## src/rtl/port_arbiter.sv

```systemverilog
// port_arbiter: round-robin, packet-locked output-port arbiter with credit flow control.
// Define ARB_CREDIT_FLOW_EN for the credit counter; otherwise credit_in acts as a level ready_in.
module port_arbiter #(
  parameter int FIFO_DEPTH = 4,
  parameter int CNT_W = 3
) (
  input  logic       clk,
  input  logic       rst,
  input  logic [4:0] req,
  input  logic [4:0] valid,
  input  logic [4:0] tail,
  input  logic       credit_in,
  output logic [4:0] grant,
  output logic [4:0] read_en,
  output logic       valid_out,
  output logic       credit_err
);
  typedef enum logic {IDLE, LOCKED} state_t;
  state_t state;
  logic [2:0] rr_ptr, k, pidx, owner;
  logic [3:0] sum;
  logic [9:0] dbl;
  logic [4:0] rot, pick;
  logic ok, xfer;
  // rotate requests so rr_ptr sits at bit 0, then take the lowest set bit
  always_comb begin
    dbl = {req, req} >> rr_ptr;
    rot = dbl[4:0];
    k = '0;
    for (int i = 4; i >= 0; i--) if (rot[i]) k = 3'(i);
    sum = {1'b0, k} + {1'b0, rr_ptr};
    pidx = sum >= 4'd5 ? 3'(sum - 4'd5) : sum[2:0];
    pick = |req ? 5'(5'b1 << pidx) : 5'b0;
    owner = '0;
    for (int i = 0; i < 5; i++) if (grant[i]) owner = 3'(i);
  end
  assign read_en = (!rst && ok) ? grant & valid : 5'b0;
  assign xfer = |read_en;
  assign valid_out = xfer;
  always_ff @(posedge clk) begin
    if (rst) begin
      state <= IDLE;
      grant <= '0;
      rr_ptr <= '0;
    end else if (state == IDLE) begin
      if (|req) begin
        grant <= pick;
        state <= LOCKED;
      end
    end else if (xfer && |(grant & tail)) begin
      state <= IDLE;
      grant <= '0;
      rr_ptr <= owner == 3'd4 ? 3'd0 : owner + 3'd1;
    end
  end
`ifdef ARB_CREDIT_FLOW_EN
  logic [CNT_W-1:0] credits;
  assign ok = credits != '0;
  always_ff @(posedge clk) begin
    if (rst) begin
      credits <= CNT_W'(FIFO_DEPTH);
      credit_err <= 1'b0;
    end else if (xfer && !credit_in) begin
      credits <= credits - 1'b1;
    end else if (credit_in && !xfer) begin
      if (credits == CNT_W'(FIFO_DEPTH)) credit_err <= 1'b1;
      else credits <= credits + 1'b1;
    end
  end
`else
  assign ok = credit_in;
  assign credit_err = 1'b0;
`endif
endmodule
```

## config.mk

```make
export PLATFORM = ihp-sg13g2
export DESIGN_NAME = port_arbiter
export DESIGN_NICKNAME = d
export VERILOG_FILES = /design/src/rtl/port_arbiter.sv
export SDC_FILE = /design/constraint.sdc
export NUM_CORES = 1
export LEC_CHECK = 0
export ABC_CLOCK_PERIOD_IN_PS = 5210
export BUFFER_PORTS_ARGS = -buffer_cell sg13g2_buf_2
export CORE_UTILIZATION = 50
export DETAILED_ROUTE_END_ITERATION = 10
export GPL_TIMING_DRIVEN = 0
export PLACE_DENSITY = 0.83
export SLEW_MARGIN = 20
export SYNTH_ARGS = -nofsm -noshare
export SYNTH_HDL_FRONTEND = slang
export SYNTH_SLANG_ARGS = --single-unit
```

## constraint.sdc

```tcl
create_clock -name clk -period 5.21 [get_ports clk]
set_input_delay 1.042 -clock clk [delete_from_list [all_inputs] [get_ports clk]]
set_output_delay 1.042 -clock clk [all_outputs]
set_load 0.01 [all_outputs]
```

### Word-level counts from Yosys, hierarchy flattened

Cells that the tools add are included.

* bits in registers: 9
* bits of input ports: 18
* output and inout port bits: 12
* logic and storage cells: 40

* $add $sub $neg: 3
* magnitude comparators: 1
* equal/unequal tests: 2
* shifts and indexed selects: 2
* muxes and demuxes: 18
* bitwise gates (word level): 2
* reductions and logical operators: 9

Operator list (count)
* 2-to-1 mux 3 bit: 10
* 2-to-1 mux 5 bit: 4
* OR reduction 5 bit: 3
* bitwise AND 5 bit: 2
* right shift 10 x 3 -> 5 bit: 1
* << shifter 1 x 3 -> 5 bit (first input constant): 1
* adder 3 x 3 -> 4 bit: 1
* greater-or-equal comparator 4 x 3 -> 1 bit (second input constant): 1
* 2-to-1 mux 1 bit: 4
* AND reduction 2 bit: 2
* adder 3 x 1 -> 3 bit (second input constant): 1
* equality test 3 bit (second input constant): 1
* subtractor 3 bit (second input constant): 1
* logical AND 1 bit: 2
* != test 2 x 1 -> 1 bit (second input constant): 1
* nonzero test 2 bit: 1
* logical NOT 1 bit: 1

### Longest topological paths before layout

* depth in word-level cells: 12
* gate-level depth with buffers: 11

### Least setup slack after synthesis

Ideal clock, no wire load.

* path kind: input to register
* from: input port req[4]
* to: register grant[1]
* library setup time: 0.117 ns
* data arrival time: 2.423 ns
* data required time: 5.093 ns
* path slack: 2.669 ns
* stages on the path: 10
* buffers on the path: 3
* cells stage by stage: buf_2 > mux4_1 > mux2_1 > buf_4 > or4_1 > a221oi_1 > buf_1 > mux2_1 > nor3_1 > a21o_1

* longest elaborated chain between the ends: 12

RTL lines
* from (decl): RTL line 9 `input logic [4:0] req,`
* right shift 10 x 3 -> 5 bit: RTL line 27 `dbl = {req, req} >> rr_ptr;`
* 2-to-1 mux 3 bit (5 in series): RTL line 30 `for (int i = 4; i >= 0; i--) if (rot[i]) k = 3'(i);`
* adder 3 x 3 -> 4 bit: RTL line 31 `sum = {1'b0, k} + {1'b0, rr_ptr};`
* greater-or-equal comparator 4 x 3 -> 1 bit or subtractor 3 bit (tied branches): RTL line 32 `pidx = sum >= 4'd5 ? 3'(sum - 4'd5) : sum[2:0];`
* 2-to-1 mux 3 bit: RTL line 32
* << shifter 1 x 3 -> 5 bit: RTL line 33 `pick = |req ? 5'(5'b1 << pidx) : 5'b0;`
* 2-to-1 mux 5 bit: RTL line 46 `if (|req) begin`
* 2-to-1 mux 5 bit: RTL line 45 `end else if (state == IDLE) begin`
* to (signal assigned): RTL line 47 `grant <= pick;`
* to (decl): RTL line 13 `output logic [4:0] grant,`

Several ways; a longest one is shown, not always the timed one. The select of a mux whose other input is x is not followed.
A chain may end at the register's enable or synchronous reset.

### Final worst setup path

* from: input port req[3]
* to: register grant[1]

Same word-level chain as after synthesis.

==> flow_metrics.py <==
metrics = {
    "worst_setup_path": {
        "critPathKind": "in -> reg",
        "path_cells": "buf_2 > buf_1 > mux4_1 > mux2_1 > buf_4 > buf_1 > or4_1 > a221oi_1 > buf_1 > buf_1 > mux2_1 > nor3_1 > a21o_1",
        "cp.required_ps": 5260,
        "cp_max_fo": 8,
        "setup.worst_path.start_class": "primary input",
        "cp.arrival_ps": 2940,
        "crit_path_top_delay_cell": "mux4_1",
        "cp-end-kind": "register",
        "cpMostUsedCell": "buf_1",
        "cpPeakStageDelay_ps": 240,
    },
    "routing": {
        "via_per_inst": 6.385,
        "wl_um": 4834,
        "first_iter_violations": 130,
        "ant_nets": 0,
        "dr_total_vias": 1392,
        "drt_pass1_iterations": 4,
        "drc": 0,
        "wl_per_cell_um": 22.17,
    },
    "die": {
        "io_pins": 30,
        "die_y_um": 99.63,
        "tapCellCount": 0,
        "die_w_um": 99.63,
        "dieArea_sq_um": 9925,
        "start_util_pct": 53.68,
        "fp-row-count": 16,
        "core_area_sq_um": 3890,
    },
    "power": {
        "p_per_area_nw_per_um2": 63.93,
        "p_clk_share_pct": 17.3,
        "finalPower_w": 0.0001587,
        "vdd_drop_max_uv": 130.8,
        "leakage_nw": 98.09,
        "p_sw_w": 0.00003584,
        "switching_share_pct": 22.59,
        "internal_power_w": 0.0001227,
        "power_frac_comb_pct": 21.6,
        "p_seq_share_pct": 61.1,
    },
    "cells_and_area": {
        "syn2layout_area_growth_pct": 18.85,
        "drive_gt1_share_pct": 16.97,
        "insertedDiodeCount": 0,
        "nets": 237,
        "stdcell_area_sq_um": 2482,
    },
    "global_route": {
        "grt_usage_pct": 6.943,
        "grt_pass1_vias": 1319,
        "overflow": 0,
        "antenna_found_initial": 0,
        "grt_first_pass_wirelength_um": 7920,
        "grt_max_degree": 9,
    },
    "yosys": {
        "ys_warn_count": 1,
        "synth.most_common_cell": "nor2_1",
        "synth.cell_area_sq_um": 2088,
        "synth_common_cells": "20 x nor2_1, 19 x o21ai_1, 16 x nand2_1, 11 x a21oi_1, 11 x inv_1",
        "syn_avg_cell_area_sq_um": 12.21,
        "synth_top_area_share_pct": 21.11,
        "synth-xor-area-share_pct": 2.085,
        "ys_types": 31,
        "yosys.area.top_type": "dfrbpq_1",
        "ys_seq_elements": 9,
        "synthSimpleGateAreaFrac_pct": 34.93,
        "synthCells": 171,
        "muxShareOfSynthArea_pct": 11.56,
        "synth_comb_area_leader": "simple AND/OR/NAND/NOR gates",
        "ys_seq_area_share_pct": 21.11,
        "synth_area_leaders": "dfrbpq_1 21%, o21ai_1 8.3%, nor2_1 7.0%",
        "synth_flop_cell": "dfrbpq_1",
        "synth_compound_area_share_pct": 22.23,
    },
    "clock_network": {
        "path_clk_slew_ps": 60,
        "cts_buffers": 3,
        "cts_hold_buf": 0,
        "cts_resized": 0,
        "clk_latency_ps": 160,
        "htreeDepth": 1,
        "cts_tree": "built",
        "cts.sinks": 9,
        "clockBufferDepth": 2,
        "root_buffer": "buf_2",
        "postCtsSetupBuffers": 0,
    },
    "timing": {
        "fanout_violations": 0,
        "max_freq_mhz": 345.8,
        "slew_headroom_pct": 83.95,
        "rsz0062_at_grt": "false",
        "setup_viol": 0,
        "worst_pin_slew_ps": 402.3,
        "tns_ps": 0,
        "hold_violations": 0,
        "clock_skew_ps": 7.268,
        "drv_slew": 0,
        "fin_crit_ps": 2892,
        "period_share_pct": 55.51,
    },
    "place": {
        "port_buffers": 27,
        "dp_hpwl_um": 3998,
        "gp_congestion": 0.4702,
        "placed_cell_area_sq_um": 2449,
    },
    "hold_path": {
        "min_path_type": "reg -> reg",
    },
    "flow_run": {
        "maxCapViolCount": 0,
    },
    "status": {
        "status": "finished clean",
    },
}
cell families (layout without fill, tap and decap cells):
| family | count (synthesis) | count (layout) |
|---|---|---|
| xor+xnor | 3 | 3 |
| compound gates | 45 | 45 |
| flops | 9 | 9 |
| buf+inv | 19 | 58 |
| other cells | 2 | 10 |
| mux | 10 | 10 |
| simple gates | 83 | 83 |
final timing paths:
kind | depth (start not counted) | end | start | slack, ps
hold reg to reg | 2 | grant[0]$_SDFFE_PP0P_ | grant[0]$_SDFFE_PP0P_ | 330
hold / removal | 2 | grant[0]$_SDFFE_PP0P_ | grant[0]$_SDFFE_PP0P_ | 330
setup reg to reg | 13 | grant[1]$_SDFFE_PP0P_ | rr_ptr[1]$_SDFFE_PP0P_ | 2960
setup / recovery | 13 | grant[1]$_SDFFE_PP0P_ | req[3] | 2320
sequential cells by signal, indices dropped and copies added, names as in the netlist:
name,cells
rr_ptr,3
state,1
grant,5
cells in the final DEF (no fill, tap or decap), drive strengths merged, types with 4 or more instances in the layout:
cell    instances
inv            12
o21ai          19
nor2b           8
nand3           5
a221oi          6
buf            46
nand2b          7
tiehi           9
nor2           20
a21oi          11
a21o            4
nor3            9
a22oi           5
nor4            4
mux2            7
dfrbpq          9
nand2          17
layout make-up:
type,count,area [sq um]
buffer,8,94.35
clock buffer,3,27.22
clock inverter,1,5.443
fill,225,1408
inverter,11,59.88
multi-input combinational,141,1479
sequential,9,440.9
tie,10,72.58
timing repair buffer,35,303.0
power groups by stage:
stage | clock [W] | sequential, W | combinational, W
global route | 0.0000305 | 0.0000970 | 0.0000377
global placement | 0 | 0.0000984 | 0.0000313
floorplan | 0 | 0.0000983 | 0.0000209
CTS | 0.0000276 | 0.0000969 | 0.0000336
detailed placement | 0 | 0.0000985 | 0.0000334
finish | 0.0000275 | 0.0000969 | 0.0000343
layer usage:
layer / vias to the layer above / wire [um] / share of wire, % / GRT usage [%]
Metal5: - / 0 / 0 / 0
Metal4: 0 / 217 / 4.5 / 0
Metal3: 65 / 2101 / 43 / 9.620
Metal2: 621 / 2514 / 52 / 19.38
Metal1: 706 / - / - / -
worst max-delay path, delay by kind of cell:
| kind | cells | cell delay [ps] |
|---|---|---|
| and+or+nand+nor | 2 | 380 |
| AOI/OAI and AO/OA | 2 | 280 |
| buffers and inverters | 6 | 680 |
| muxes | 3 | 560 |
through the flow:
stage,setup WS (ps),util (%),hold slack [ps],std cells
finish,2318,63.81,332.2,218
floorplan,2669,-,289.2,179
CTS,2360,63.81,337.1,218
global placement,2541,61.47,311.3,206
detailed placement,2199,62.97,318.9,214
global route,2247,63.81,375.8,218
No activity file was read; power rests on OpenSTA's default activity.
